==> src/rtl/hazard_sequencer_if.sv <==
// rtl/hazard_sequencer_if.sv - ID-stage decode inputs and hazard control outputs
interface hazard_sequencer_if #(
    parameter int CNT_W = 16
);
    logic [4:0]       ID_Rs;
    logic [4:0]       ID_Rt;
    logic             ID_UsesRs;
    logic             ID_UsesRt;
    logic [4:0]       ID_Dest;
    logic             ID_RegWrite;
    logic             ID_Load;
    logic             ID_IsMul;
    logic             ID_Jump;
    logic             EX_BranchTaken;
    logic             PCWrite;
    logic             IFIDWrite;
    logic             IFIDFlush;
    logic             IDEXBubble;
    logic [1:0]       ForwardA;
    logic [1:0]       ForwardB;
    logic [CNT_W-1:0] StallCount;

    modport master (
        output ID_Rs, ID_Rt, ID_UsesRs, ID_UsesRt, ID_Dest, ID_RegWrite,
               ID_Load, ID_IsMul, ID_Jump, EX_BranchTaken,
        input  PCWrite, IFIDWrite, IFIDFlush, IDEXBubble, ForwardA, ForwardB,
               StallCount
    );

    modport slave (
        input  ID_Rs, ID_Rt, ID_UsesRs, ID_UsesRt, ID_Dest, ID_RegWrite,
               ID_Load, ID_IsMul, ID_Jump, EX_BranchTaken,
        output PCWrite, IFIDWrite, IFIDFlush, IDEXBubble, ForwardA, ForwardB,
               StallCount
    );
endinterface

==> src/rtl/hazard_sequencer.sv <==
// rtl/hazard_sequencer.sv - ID-stage hazard scoreboard, stall/flush control and forward selects
module hazard_sequencer #(
    parameter int MUL_CYCLES = 3,
    parameter int CNT_W      = 16
) (
    input  logic              Clk,
    input  logic              Reset,
    hazard_sequencer_if.slave hz
);
    localparam logic [0:0] ST_RUN      = 1'b0;
    localparam logic [0:0] ST_MUL_WAIT = 1'b1;

    typedef struct packed {
        logic       v;
        logic [4:0] dst;
        logic       ld;
    } slot_t;

    slot_t            ex_q, ex_d, mem_q, mem_d, wb_q, wb_d;
    logic [0:0]       state_q, state_d;
    logic [3:0]       mcnt_q, mcnt_d;
    logic [1:0]       fwda_q, fwda_d, fwdb_q, fwdb_d;
    logic [CNT_W-1:0] cnt_q, cnt_d;

    logic load_use, in_mul, stall, issue, branch;

    function automatic logic match(input logic use_src, input logic [4:0] src, input slot_t s);
        return use_src && (src != 5'd0) && s.v && (s.dst == src);
    endfunction

    // A load still in ex never forwards from here: that case is a load-use stall instead.
    function automatic logic [1:0] fwd_sel(input logic use_src, input logic [4:0] src,
                                           input slot_t ex_s, input slot_t mem_s);
        if (match(use_src, src, ex_s) && !ex_s.ld)
            return 2'b01;
        else if (match(use_src, src, mem_s))
            return 2'b10;
        else
            return 2'b00;
    endfunction

    always_comb begin
        branch   = hz.EX_BranchTaken;
        load_use = ex_q.ld && (match(hz.ID_UsesRs, hz.ID_Rs, ex_q) ||
                               match(hz.ID_UsesRt, hz.ID_Rt, ex_q));
        in_mul   = (state_q == ST_MUL_WAIT);
        stall    = (load_use || in_mul) && !branch;
        issue    = !stall && !branch;

        hz.PCWrite    = !stall;
        hz.IFIDWrite  = !stall;
        hz.IFIDFlush  = branch || (hz.ID_Jump && !stall);
        hz.IDEXBubble = stall || branch;
        hz.ForwardA   = fwda_q;
        hz.ForwardB   = fwdb_q;
        hz.StallCount = cnt_q;
    end

    always_comb begin
        state_d = state_q;
        mcnt_d  = mcnt_q;
        ex_d    = '0;
        mem_d   = ex_q;
        wb_d    = mem_q;
        fwda_d  = 2'b00;
        fwdb_d  = 2'b00;
        cnt_d   = cnt_q;

        if (branch) begin
            state_d = ST_RUN;
            mcnt_d  = 4'd0;
        end else if (in_mul) begin
            // The mul keeps occupying ex; nothing new enters mem behind it.
            ex_d  = ex_q;
            mem_d = '0;
            if (mcnt_q == 4'd0)
                state_d = ST_RUN;
            else
                mcnt_d = mcnt_q - 4'd1;
        end else if (issue) begin
            ex_d.v   = hz.ID_RegWrite && (hz.ID_Dest != 5'd0);
            ex_d.dst = hz.ID_Dest;
            ex_d.ld  = hz.ID_Load;
            fwda_d   = fwd_sel(hz.ID_UsesRs, hz.ID_Rs, ex_q, mem_q);
            fwdb_d   = fwd_sel(hz.ID_UsesRt, hz.ID_Rt, ex_q, mem_q);
            if (hz.ID_IsMul && (MUL_CYCLES > 1)) begin
                state_d = ST_MUL_WAIT;
                mcnt_d  = 4'(MUL_CYCLES - 2);
            end
        end

        if (stall && (cnt_q != {CNT_W{1'b1}}))
            cnt_d = cnt_q + 1'b1;
    end

    always_ff @(posedge Clk) begin
        if (Reset) begin
            ex_q    <= '0;
            mem_q   <= '0;
            wb_q    <= '0;
            state_q <= ST_RUN;
            mcnt_q  <= 4'd0;
            fwda_q  <= 2'b00;
            fwdb_q  <= 2'b00;
            cnt_q   <= '0;
        end else begin
            ex_q    <= ex_d;
            mem_q   <= mem_d;
            wb_q    <= wb_d;
            state_q <= state_d;
            mcnt_q  <= mcnt_d;
            fwda_q  <= fwda_d;
            fwdb_q  <= fwdb_d;
            cnt_q   <= cnt_d;
        end
    end

    // wb is tracked for completeness; write-first regfile covers it, so it feeds nothing.
    logic wb_unused;
    assign wb_unused = ^wb_q;
endmodule

==> src/flat_wrapper.sv <==
// flat-port wrapper written by rule: the top's interface ports become plain ports
module hazard_sequencer_flat 
#(
    parameter int MUL_CYCLES = 3,
    parameter int CNT_W      = 16
)
  (Clk, Reset, hz_ID_Rs, hz_ID_Rt, hz_ID_UsesRs, hz_ID_UsesRt, hz_ID_Dest, hz_ID_RegWrite, hz_ID_Load, hz_ID_IsMul, hz_ID_Jump, hz_EX_BranchTaken, hz_PCWrite, hz_IFIDWrite, hz_IFIDFlush, hz_IDEXBubble, hz_ForwardA, hz_ForwardB, hz_StallCount);
  hazard_sequencer_if #(.CNT_W(CNT_W)) hz_i ();
  input  logic Clk;
  input  logic Reset;
  input wire logic [$bits(hz_i.ID_Rs)-1:0] hz_ID_Rs;
  input wire logic [$bits(hz_i.ID_Rt)-1:0] hz_ID_Rt;
  input wire logic [$bits(hz_i.ID_UsesRs)-1:0] hz_ID_UsesRs;
  input wire logic [$bits(hz_i.ID_UsesRt)-1:0] hz_ID_UsesRt;
  input wire logic [$bits(hz_i.ID_Dest)-1:0] hz_ID_Dest;
  input wire logic [$bits(hz_i.ID_RegWrite)-1:0] hz_ID_RegWrite;
  input wire logic [$bits(hz_i.ID_Load)-1:0] hz_ID_Load;
  input wire logic [$bits(hz_i.ID_IsMul)-1:0] hz_ID_IsMul;
  input wire logic [$bits(hz_i.ID_Jump)-1:0] hz_ID_Jump;
  input wire logic [$bits(hz_i.EX_BranchTaken)-1:0] hz_EX_BranchTaken;
  output wire logic [$bits(hz_i.PCWrite)-1:0] hz_PCWrite;
  output wire logic [$bits(hz_i.IFIDWrite)-1:0] hz_IFIDWrite;
  output wire logic [$bits(hz_i.IFIDFlush)-1:0] hz_IFIDFlush;
  output wire logic [$bits(hz_i.IDEXBubble)-1:0] hz_IDEXBubble;
  output wire logic [$bits(hz_i.ForwardA)-1:0] hz_ForwardA;
  output wire logic [$bits(hz_i.ForwardB)-1:0] hz_ForwardB;
  output wire logic [$bits(hz_i.StallCount)-1:0] hz_StallCount;
  assign hz_i.ID_Rs = hz_ID_Rs;
  assign hz_i.ID_Rt = hz_ID_Rt;
  assign hz_i.ID_UsesRs = hz_ID_UsesRs;
  assign hz_i.ID_UsesRt = hz_ID_UsesRt;
  assign hz_i.ID_Dest = hz_ID_Dest;
  assign hz_i.ID_RegWrite = hz_ID_RegWrite;
  assign hz_i.ID_Load = hz_ID_Load;
  assign hz_i.ID_IsMul = hz_ID_IsMul;
  assign hz_i.ID_Jump = hz_ID_Jump;
  assign hz_i.EX_BranchTaken = hz_EX_BranchTaken;
  assign hz_PCWrite = hz_i.PCWrite;
  assign hz_IFIDWrite = hz_i.IFIDWrite;
  assign hz_IFIDFlush = hz_i.IFIDFlush;
  assign hz_IDEXBubble = hz_i.IDEXBubble;
  assign hz_ForwardA = hz_i.ForwardA;
  assign hz_ForwardB = hz_i.ForwardB;
  assign hz_StallCount = hz_i.StallCount;
  hazard_sequencer #(.MUL_CYCLES(MUL_CYCLES), .CNT_W(CNT_W)) u_core (.Clk(Clk), .Reset(Reset), .hz(hz_i));
endmodule
==> config.mk <==
export PLATFORM = asap7
export DESIGN_NAME = hazard_sequencer_flat
export DESIGN_NICKNAME = d
export VERILOG_FILES = /design/src/rtl/hazard_sequencer_if.sv /design/src/rtl/hazard_sequencer.sv /design/src/flat_wrapper.sv
export SDC_FILE = /design/constraint.sdc
export NUM_CORES = 1
export LEC_CHECK = 0
export BUFFER_PORTS_ARGS = -buffer_cell BUFx3_ASAP7_75t_R
export CORE_ASPECT_RATIO = 1.4
export CORE_MARGIN = 1.5
export CORE_UTILIZATION = 30
export CORNER = TC
export CTS_CLUSTER_DIAMETER = 5
export DETAILED_ROUTE_END_ITERATION = 7
export PLACE_DENSITY = 0.5
export SLEW_MARGIN = 0
export SYNTH_ARGS = -nofsm -noshare
export SYNTH_HDL_FRONTEND = slang
export SYNTH_SLANG_ARGS = --single-unit
==> constraint.sdc <==
# times in ps, capacitances in fF
create_clock -name Clk -period 680 [get_ports Clk]
set_clock_uncertainty 15 [all_clocks]
set_input_delay 68 -clock Clk [delete_from_list [all_inputs] [get_ports Clk]]
set_output_delay 68 -clock Clk [all_outputs]
set_load 10 [all_outputs]
Word level (Yosys, flattened, before mapping):

Cells that the tools add are included.

* bits in registers: 38
* output and inout bits: 24

* $add $sub $neg: 2
* eq/ne operators: 6
* multiplexer cells: 15
* bitwise operators: 1
* reductions and logical operators: 36

Operators with widths (number)
* $mux W7: 3
* $eq A5 B5 Y1: 4
* $logic_and A1 B1 Y1: 18
* $add A16 B1 Y16 const B: 1
* $mux W4: 4
* $ne A16 B16 Y1 const B: 1
* $reduce_bool A5 Y1: 3
* $reduce_or A5 Y1: 2
* $mux W1: 6
* $logic_not A4 Y1: 1
* $logic_or A1 B1 Y1: 4
* $mux W2: 2
* $reduce_bool A2 Y1: 2
* $reduce_or A4 Y1: 1
* $sub A4 B1 Y4 const B: 1
* $logic_not A1 Y1: 3
* $reduce_and A3 Y1: 1
* $ne A2 B2 Y1 const B: 1
* $reduce_or A2 Y1: 1
* $not A1 Y1: 1

Logic depth before layout (Yosys ltp):

Gate-level depths: netlist of run 1.

* depth after elaboration: 12
* gate-level depth with buffers: 8
* gate-level depth less buffers: 7

Least setup slack after synthesis of run 1:

No wires, ideal clock.

* kind: reg-to-output
* from: reg u_core.ex_q[1] (netlist bit)
* to: out hz_PCWrite
* data arrival time: 316.6 ps
* required time: 597.0 ps
* path slack: 280.4 ps
* cell stages (with the launch flop): 7
* path through: DFFHQNx1 -> XOR2x2 -> AND4x1 -> AND5x2 -> OAI21x1 -> AO21x1 -> BUFx2

* cells in the longest elaborated chain, start to end: 7
* elaborated cells on any way between the ends: 9

Ends and longest elaborated chain
* start, declared: line hazard_sequencer.sv:19 `slot_t ex_q, ex_d, mem_q, mem_d, wb_q, wb_d;`
* start signal, assigned: line hazard_sequencer.sv:98 `ex_q <= '0;`
* start signal, assigned: line hazard_sequencer.sv:107 `ex_q <= ex_d;`
* $eq A5 B5 Y1: line hazard_sequencer.sv:28 `return use_src && (src != 5'd0) && s.v && (s.dst == src);`
* $logic_and A1 B1 Y1: line hazard_sequencer.sv:28
* $logic_or A1 B1 Y1 *: line hazard_sequencer.sv:44 `load_use = ex_q.ld && (match(hz.ID_UsesRs, hz.ID_Rs, ex_q) ||`
* $logic_and A1 B1 Y1 *: line hazard_sequencer.sv:44
* $logic_or A1 B1 Y1 *: line hazard_sequencer.sv:47 `stall = (load_use || in_mul) && !branch;`
* $logic_and A1 B1 Y1 *: line hazard_sequencer.sv:47
* $logic_not A1 Y1 *
* end, declared: line flat_wrapper.sv:21 `output wire logic [$bits(hz_i.PCWrite)-1:0] hz_PCWrite;`

Mark *: on every way between the ends. The rest lies on a longest branch, timed or not.

Worst setup path after layout of run 1:

* from: reg u_core.ex_q[1] (netlist bit)
* to: out hz_IDEXBubble

* cells in the longest elaborated chain, start to end: 7
* elaborated cells on any way between the ends: 9

Ends and longest elaborated chain
* $eq A5 B5 Y1: line hazard_sequencer.sv:28
* $logic_and A1 B1 Y1: line hazard_sequencer.sv:28
* $logic_or A1 B1 Y1 *: line hazard_sequencer.sv:44
* $logic_and A1 B1 Y1 *: line hazard_sequencer.sv:44
* $logic_or A1 B1 Y1 *: line hazard_sequencer.sv:47
* $logic_and A1 B1 Y1 *: line hazard_sequencer.sv:47
* $logic_or A1 B1 Y1 *: line hazard_sequencer.sv:53 `hz.IDEXBubble = stall || branch;`
* end, declared: line flat_wrapper.sv:24 `output wire logic [$bits(hz_i.IDEXBubble)-1:0] hz_IDEXBubble;`

Marks and branches as above.

==> results of run 1 <==
## power breakdown
part	total (W)	internal [W]	switching, W
registers	0.0000690	0.0000672	0.00000180
logic	0.0000189	0.00000983	0.00000903
clock network	0.0000680	0.0000431	0.0000249
total	0.000156	0.000120	0.0000358
## worst paths after layout
check | startpoint | end | slack [ps] | cells past startpoint
hold / removal | hz_ID_IsMul | u_core.mcnt_q[3] | 6 | 2
setup / recovery | u_core.ex_q[1] | hz_IDEXBubble | 222 | 7
hold reg to reg | u_core.ex_q[6] | u_core.mem_q[6] | 40 | 1
setup reg to reg | u_core.ex_q[1] | u_core.hz.StallCount[12] | 307 | 7
## metrics by stage
stage / hold WS [ps] / worst slack (ps) / area, um^2 / total power (W) / instances
6_report: 5.538 / 221.5 / 37.06 / 0.0001559 / 357
5_1_grt: 3.245 / 207.3 / 37.06 / 0.0001603 / 357
4_1_cts: 4.685 / 220.5 / 37.06 / 0.0001571 / 357
3_5_place_dp: 41.70 / 280.2 / 35.60 / 0.00009087 / 349
3_3_place_gp: 41.75 / 282.2 / 35.60 / 0.00009088 / 349
2_1_floorplan: 37.72 / 280.4 / 29.66 / 0.00008538 / 224
## state kept, by name (all words and copies together), names as in the netlist
name                  flops
u_core.mcnt_q             4
u_core.in_mul             1
u_core.hz.ForwardB        2
u_core.ex_q               7
u_core.hz.StallCount     16
u_core.mem_q              6
u_core.hz.ForwardA        2
## cells in the final DEF, fill, tap and decap left out, drive strengths merged, types with 7 or more instances in the layout
| master | instances |
|---|---|
| AND3 | 10 |
| OAI21 | 10 |
| OR3 | 10 |
| AO21 | 12 |
| NAND2 | 7 |
| INV | 38 |
| OR5 | 7 |
| AND2 | 9 |
| XOR2 | 10 |
| XNOR2 | 13 |
| NOR2 | 12 |
| BUF | 54 |
| DFFHQN | 38 |
## cell families after synthesis
kind of cell | after synthesis | synth area share, %
XOR/XNOR | 23 | 12.49
AO/OA/AOI/OAI | 44 | 17.16
AND/OR/NAND/NOR | 74 | 25.27
buffers and inverters | 45 | 7.719
flip-flops | 38 | 37.36
## layout make-up
| type | instances | area (um^2) |
|---|---|---|
| Tap cell | 86 | 2.508 |
| Clock inverter | 1 | 0.07290 |
| Sequential cell | 38 | 11.08 |
| Clock buffer | 7 | 1.385 |
| Multi-Input combinational cell | 141 | 16.29 |
| Timing Repair Buffer | 47 | 4.112 |
| Inverter | 37 | 1.618 |
| Fill cell | 505 | 60.11 |
## worst reg2reg max path, delay by kind of cell, from the launching register on
family	cells	stage delay [ps]
and+or+nand+nor	4	149
DFF	1	74
xor gates and xnor gates	1	44
AOI/OAI and AO/OA	2	89
## metal layers
metal	GRT usage, %	part of all wire (%)	vias up
M4	2.084	8.1	27
M2	8.717	38	1079
M3	9.026	50	90
M6	0	0	0
M1	-	-	853
M7	0	0	-
M5	1.863	3.9	0
==> flow_metrics.py, run 1 <==
metrics = {
    "place": {
        "finalWeightedCongestion": 0.5123,
        "hpwlAfterDp_um": 474.8,
        "portBuffers": 47,
    },
    "global_routing": {
        "grt_max_degree": 25,
        "grt_first_pass_wirelength_um": 957,
        "globalRouteOverflowTotal": 0,
        "grtUsageTotal_pct": 4.447,
        "grt_pass1_vias": 2044,
    },
    "routing": {
        "viasPerCell": 5.739,
        "post-route-drc-count": 0,
        "firstDrtPassIters": 2,
        "wl_per_cell_um": 1.661,
        "m3_length_um": 296,
        "wl_m2_um": 224,
        "drt_wl_total_um": 593,
        "vias": 2049,
        "wl_m4_um": 48,
        "drtIter0Drc": 27,
        "antenna_left": 0,
    },
    "logic_synthesis": {
        "netlist_top_cells_area": "DFFHQNx1 (37%), XNOR2x2 (6.5%), INVx1 (5.5%)",
        "yosysMostFrequentCell": "DFFHQNx1",
        "synth_fp_nets": 248,
        "ys_seq_elements": 38,
        "seq_area_frac_synth_pct": 37.36,
        "ys_types": 32,
        "synth_largest_area_cell": "DFFHQNx1",
        "netlist_area_um2": 29.66,
        "synth_ff_type": "DFFHQNx1",
        "postSynth.asyncResetShare_pct": 0,
        "ys_top_cells_by_count": "DFFHQNx1 (38), INVx1 (37), AO21x1 (12), NOR2x1 (12), XNOR2x2 (12)",
        "syn_inst": 224,
        "avgSynthCellArea_um2": 0.1324,
        "ys_warn_count": 1,
        "yosys.area.top_type_share_pct": 37.36,
    },
    "cts": {
        "cts_root_buf": "BUFx4",
        "numCtsBuffers": 5,
        "htreeDepth": 2,
        "tritoncts": "built",
        "postCtsSetupBuffers": 0,
        "postCtsResizedCells": 0,
        "cts.sinks": 38,
        "path_clk_slew_ps": 26,
        "worstSkewPairLatency_ps": 58,
        "hold_buffers": 0,
        "clock_path_buffers": 2,
    },
    "sta": {
        "drv_slew": 0,
        "period_share_pct": 67.42,
        "relSlewSlack_pct": 51.84,
        "finalHoldViolations": 0,
        "min_period_ps": 458.5,
        "fmax_mhz": 2181,
        "setup_viol_count_final": 0,
        "worst_pin_slew_ps": 154.1,
        "grt_setup_unrepaired": "false",
        "tns_ps": 0,
    },
    "critical_path": {
        "end_kind": "output pin",
        "critPathLaunchType": "flip-flop",
        "critPathMaxFanout": 11,
        "crit_arrival_ps": 375,
        "crit_type": "reg2out",
        "crit_buf_inv": 2,
        "critPathRequiredTime_ps": 597,
        "crit_path_max_incr_delay_ps": 74,
        "cp_top_family": "simple AND/OR/NAND/NOR gates",
        "crit_chain": "XOR2x2 -> AND4x1 -> AND5x2 -> OAI21x1 -> AND2x2 -> INVx1 -> BUFx3",
        "crit_slowest_cell": "DFFHQNx1",
    },
    "flow_run": {
        "max-cap-violations": 0,
    },
    "die": {
        "initial_core_util_pct": 30.52,
        "die_area_um2": 168.3,
        "die_height_um": 14.76,
        "row_count": 43,
        "design.core.area_um2": 97.18,
        "pin_count": 48,
        "die_w_um": 11.40,
    },
    "finish": {
        "layout-drive-gt1-share_pct": 39.48,
        "diodes": 0,
        "nNetsFinal": 294,
        "fin_util_pct": 38.14,
        "syn_to_final_growth_pct": 24.97,
    },
    "power": {
        "p_per_area_mw_per_mm2": 4207,
        "leakage_nw": 33.04,
        "vdd_drop_max_uv": 1815,
    },
    "worst_hold_path": {
        "worstHoldPathType": "in2reg",
    },
    "status": {
        "status": "complete, no violations",
    },
}
Note: power is estimated with default switching activity, not from simulation.
==> inputs of run 2 (changes only) <==
==> constraint.sdc (replaced) <==
# times in ps, capacitances in fF
create_clock -name Clk -period 460 [get_ports Clk]
set_clock_uncertainty 15 [all_clocks]
set_input_delay 46 -clock Clk [delete_from_list [all_inputs] [get_ports Clk]]
set_output_delay 46 -clock Clk [all_outputs]
set_load 10 [all_outputs]
==> run 2 against run 1 <==
Compared with the run above: sequential cell count unchanged; critical path type unchanged; worst hold slack better by 0.39 ps; design area up 0.31%; critical path depth unchanged; global-route usage up 0.054 points; clock-buffer cell count unchanged; largest cell class unchanged.
==> flow_metrics.py, run 2 (synthesis gave the netlist of run 1 again) <==
metrics = {
    "place": {
        "numPlacedInstances": 349,
        "finalWeightedCongestion": 0.5095,
        "hpwlAfterDp_um": 484.5,
        "portBuffers": 47,
    },
    "sta": {
        "period_share_pct": 92.99,
        "setup_viol_count_final": 0,
        "fmax_mhz": 2338,
        "min_period_ps": 427.7,
        "grt_setup_unrepaired": "false",
        "tns_ps": 0,
        "drv_slew": 0,
        "finalHoldViolations": 0,
        "worst_pin_slew_ps": 157.7,
        "relSlewSlack_pct": 50.73,
    },
    "finish": {
        "diodes": 0,
        "largest_register_ffs": 16,
        "syn_to_final_growth_pct": 25.37,
        "finalNonFillerCells": 365,
        "final_cell_mix": "BUFx3 (47), DFFHQNx1 (38), INVx1 (37)",
        "nNetsFinal": 303,
        "layout-drive-gt1-share_pct": 41.22,
        "final_common_cell": "BUFx3",
    },
    "worst_hold_path": {
        "worstHoldPathType": "in2reg",
    },
    "power": {
        "seq_power_share_pct": 50.6,
        "p_per_area_mw_per_mm2": 5418,
        "p_sw_w": 0.00004867,
        "p_comb_share_pct": 14.6,
        "swShare_pct": 24.16,
        "internal-power_w": 0.0001527,
        "vdd_drop_max_uv": 1796,
        "leakage_nw": 32.76,
        "power.share.clock_pct": 34.8,
    },
    "routing": {
        "wl_m2_um": 226,
        "viasPerCell": 5.622,
        "post-route-drc-count": 0,
        "wl_per_cell_um": 1.668,
        "wl_m4_um": 42,
        "m3_length_um": 316,
        "vias": 2052,
        "antenna_left": 0,
        "firstDrtPassIters": 2,
        "drtIter0Drc": 23,
        "drt_wl_total_um": 609,
    },
    "cts": {
        "numCtsBuffers": 5,
        "cts_root_buf": "BUFx4",
        "cts.sinks": 38,
        "htreeDepth": 2,
        "clock_path_buffers": 2,
        "postCtsSetupBuffers": 0,
        "tritoncts": "built",
        "path_clk_slew_ps": 23,
        "worstSkewPairLatency_ps": 56,
    },
    "die": {
        "die_height_um": 14.76,
        "pin_count": 48,
        "die_w_um": 11.40,
        "initial_core_util_pct": 30.52,
        "row_count": 43,
        "die_area_um2": 168.3,
        "design.core.area_um2": 97.18,
    },
    "critical_path": {
        "critPathRequiredTime_ps": 399,
        "critPathLaunchType": "flip-flop",
        "crit_arrival_ps": 367,
        "critPathMaxFanout": 11,
        "end_kind": "output pin",
        "crit_type": "reg2out",
    },
    "flow_run": {
        "max-cap-violations": 0,
    },
    "global_routing": {
        "grt_first_pass_wirelength_um": 980,
        "grt_pass1_vias": 2102,
        "globalRouteOverflowTotal": 0,
        "grtUsageTotal_pct": 4.501,
        "grt_max_degree": 25,
    },
    "status": {
        "status": "complete, no violations",
    },
}
[run 2: cell types whose count changed in the layout (fill, tap and decap cells not counted)]
cell	previous run	this run
BUFx2	0	9
BUFx10	0	2
BUFx24	2	0
INVx3	1	0
[run 2: path summary, 6_finish.rpt]
path,start,cells past startpoint,slack (ps),endpoint
setup reg to reg,u_core.ex_q[4],7,93,u_core.hz.StallCount[12]
hold reg to reg,u_core.ex_q[6],1,38,u_core.mem_q[6]
setup / recovery,u_core.ex_q[4],7,32,hz_IDEXBubble
hold / removal,Reset,3,6,u_core.hz.StallCount[15]
[run 2: worst max-delay path, cell delays in order, from the launching register on]
cell and delay (ps):
DFFHQNx1 71, XOR2x2 42, AND4x1 31, AND5x2 49, OAI21x1 26, AND2x2 44
INVx1 14, BUFx3 31
[run 2: final cells by class]
cell class	count	area (um^2)
fill	510	60.00
tap	86	2.508
clock buffer	7	0.9185
timing repair buffer	56	4.768
inverter	37	1.618
multi-input combinational	141	16.29
sequential	38	11.08
[run 2: power groups by stage]
stage           logic, W  registers (W)  clock network, W
3_3_place_gp   0.0000282       0.000106                 0
3_5_place_dp   0.0000282       0.000106                 0
2_1_floorplan  0.0000208       0.000105                 0
6_report       0.0000293       0.000102         0.0000701
4_1_cts        0.0000295       0.000102         0.0000722
5_1_grt        0.0000307       0.000102         0.0000752
[run 2: what timing repair did]
| item | in CTS | in global routing |
|---|---|---|
| gates resized for setup | 0 | 0 |
| endpoints found under the hold margin | 8 | 0 |
| hold buffers | 9 | 0 |
[run 2: routing by layer]
metal	share of wire (%)	GRT usage, %
M2	37	8.387
M5	3.9	1.765
M6	0	0
M3	52	9.700
M7	0	0
M4	6.9	1.992
[run 2: metrics by stage]
step	hold slack (ps)	power, W	worst slack, ps	util (%)	cell area (um^2)
3_3_place_gp	38.82	0.0001344	93.44	36.64	35.60
4_1_cts	3.713	0.0002037	28.55	38.26	37.18
5_1_grt	2.270	0.0002081	17.08	38.26	37.18
2_1_floorplan	27.47	0.0001262	82.39	-	29.66
6_report	5.927	0.0002014	32.26	38.26	37.18
3_5_place_dp	39.44	0.0001343	94.01	36.64	35.60
==> inputs of run 3 (changes only) <==
--- a/config.mk
+++ b/config.mk
@@ -6,13 +6,14 @@
 export NUM_CORES = 1
 export LEC_CHECK = 0
 export BUFFER_PORTS_ARGS = -buffer_cell BUFx3_ASAP7_75t_R
-export CORE_ASPECT_RATIO = 1.4
+export CORE_ASPECT_RATIO = 1.25
 export CORE_MARGIN = 1.5
 export CORE_UTILIZATION = 30
 export CORNER = TC
 export CTS_CLUSTER_DIAMETER = 5
 export DETAILED_ROUTE_END_ITERATION = 7
 export PLACE_DENSITY = 0.5
+export REMOVE_ABC_BUFFERS = 1
 export SLEW_MARGIN = 0
 export SYNTH_ARGS = -nofsm -noshare
 export SYNTH_HDL_FRONTEND = slang
==> run 3 against run 2 <==
Compared with the run above: highest routed layer unchanged; sequential share of layout area is 0.35 points higher; design area decreased by 1.2%; global-route usage shrank 0.15 points; clock-buffer cell count did not move; register-to-register slack gained 3 ps; worst hold slack worse by 0.11 ps; final cell count decreased by 1.6%; first-iteration DRC count rose by 100%; combinational power is essentially flat.
==> flow_metrics.py, run 3 (synthesis gave the netlist of run 1 again) <==
metrics = {
    "power": {
        "p_sw_w": 0.00004679,
        "power.share.clock_pct": 29.3,
        "p_per_area_mw_per_mm2": 5055,
        "seq_power_share_pct": 54.9,
        "swShare_pct": 25.19,
        "p_comb_share_pct": 15.8,
        "internal-power_w": 0.0001389,
        "leakage_nw": 32.28,
        "vdd_drop_max_uv": 1642,
    },
    "finish": {
        "final_cell_mix": "BUFx3 (47), DFFHQNx1 (38), INVx1 (37)",
        "final_common_cell": "BUFx3",
        "largest_register_ffs": 16,
        "syn_to_final_growth_pct": 23.89,
        "seq_area_um2": 11.08,
        "diodes": 0,
        "nNetsFinal": 303,
        "layout-drive-gt1-share_pct": 41.22,
        "multi_input_area_um2": 16.29,
        "fillers": 500,
    },
    "routing": {
        "viasPerCell": 5.669,
        "post-route-drc-count": 0,
        "drt_wl_total_um": 580,
        "antenna_left": 0,
        "vias": 2035,
        "drtIter0Drc": 46,
        "wl_per_cell_um": 1.616,
        "firstDrtPassIters": 3,
    },
    "sta": {
        "period_share_pct": 92.77,
        "worst_pin_slew_ps": 152.0,
        "setup_viol_count_final": 0,
        "tns_ps": 0,
        "min_period_ps": 426.8,
        "fmax_mhz": 2343,
        "drv_slew": 0,
        "holdWs_ps": 5.818,
        "grt_setup_unrepaired": "false",
        "finalHoldViolations": 0,
        "relSlewSlack_pct": 52.51,
    },
    "critical_path": {
        "crit_arrival_ps": 366,
        "worstReg2RegStart": "u_core.ex_q[5]",
        "critPathMaxFanout": 11,
        "end_kind": "output pin",
        "crit_type": "reg2out",
        "reg2reg_to": "u_core.hz.StallCount[12]",
        "r2r_slack_ps": 95,
        "reg2reg_depth": 7,
        "crit_path_start": "u_core.ex_q[5]",
        "critPathRequiredTime_ps": 399,
        "endpoint": "hz_IDEXBubble",
        "critPathLaunchType": "flip-flop",
    },
    "die": {
        "die_w_um": 11.89,
        "initial_core_util_pct": 31.01,
        "design.core.area_um2": 95.64,
        "row_count": 40,
        "pin_count": 48,
        "die_height_um": 14.12,
        "die_area_um2": 167.9,
    },
    "cts": {
        "clock_path_buffers": 2,
        "htreeDepth": 2,
        "cts_root_buf": "BUFx4",
        "tritoncts": "built",
        "worstSkewPairLatency_ps": 55,
        "path_clk_slew_ps": 22,
        "numCtsBuffers": 5,
        "cts.sinks": 38,
    },
    "worst_hold_path": {
        "worstHoldPathType": "in2reg",
        "worstHoldStart": "hz_ID_RegWrite",
    },
    "flow_run": {
        "max-cap-violations": 0,
    },
    "global_routing": {
        "grtUsageTotal_pct": 4.352,
        "grt_max_degree": 25,
        "globalRouteOverflowTotal": 0,
        "grt_pass1_vias": 1951,
        "grt_first_pass_wirelength_um": 937,
    },
    "place": {
        "hpwlAfterDp_um": 478.5,
        "finalWeightedCongestion": 0.5007,
        "portBuffers": 47,
    },
    "status": {
        "status": "complete, no violations",
    },
}
run 3: changes by cell type in the layout (fill, tap and decap cells not counted):
cell	previous run	this run
BUFx10	2	0
BUFx2	9	11
run 3: worst min-delay path by stage:
| stage | endpoint | slack, ps | cells after the start |
|---|---|---|---|
| 2_1_floorplan | u_core.mcnt_q[3] | 27 | 1 |
| 3_3_place_gp | u_core.mem_q[6] | 39 | 1 |
| 3_5_place_dp | u_core.mem_q[6] | 39 | 1 |
| 4_1_cts | u_core.ex_q[6] | 5 | 3 |
| 5_1_grt | u_core.hz.StallCount[15] | 5 | 3 |
| 6_report | u_core.ex_q[6] | 6 | 3 |
run 3: per-layer routing:
metal / vias up / routed length (um) / GRT usage (%)
M1: 870 / - / -
M2: 1071 / 228 / 8.719
M3: 72 / 271 / 8.831
M4: 22 / 56 / 2.237
M5: 0 / 24 / 1.496
M6: 0 / 0 / 0
M7: - / 0 / 0
run 3: final cells by class:
cell class	instances	share of cell area (%)
Multi-Input combinational cell	141	44.33
Tap cell	80	6.349
Inverter	37	4.405
Clock buffer	7	1.786
Sequential cell	38	30.16
Timing Repair Buffer	56	12.98
run 3: what timing repair did:
item	in CTS	in global routing
hold buffers	9	0
resized for setup	0	0
endpoints found under the setup margin	0	0
hold endpoints to repair	8	0
setup buffers	0	0
run 3: worst max-delay path, cell delays in order, from the launching register on:
cell	delay, ps
DFFHQNx1	69
XOR2x2	41
AND4x1	32
AND5x2	50
OAI21x1	26
AND2x2	43
INVx1	14
BUFx3	31
run 3: metrics by stage:
stage	cell area [um^2]	power, W	std cells	setup WS, ps	utilization (%)
floorplan	28.99	0.0001247	216	105.5	-
global placement	35.43	0.0001344	343	95.87	37.04
detailed placement	35.43	0.0001343	343	94.98	37.04
CTS	36.74	0.0001881	359	30.98	38.41
global route	36.74	0.0001918	359	17.56	38.41
finish	36.74	0.0001857	359	33.24	38.41
run 3: power groups by stage:
stage	combinational, W	sequential, W	clock, W
4_1_cts	0.0000295	0.000102	0.0000565
6_report	0.0000293	0.000102	0.0000545
2_1_floorplan	0.0000189	0.000106	0
3_3_place_gp	0.0000282	0.000106	0
5_1_grt	0.0000306	0.000102	0.0000590
3_5_place_dp	0.0000282	0.000106	0
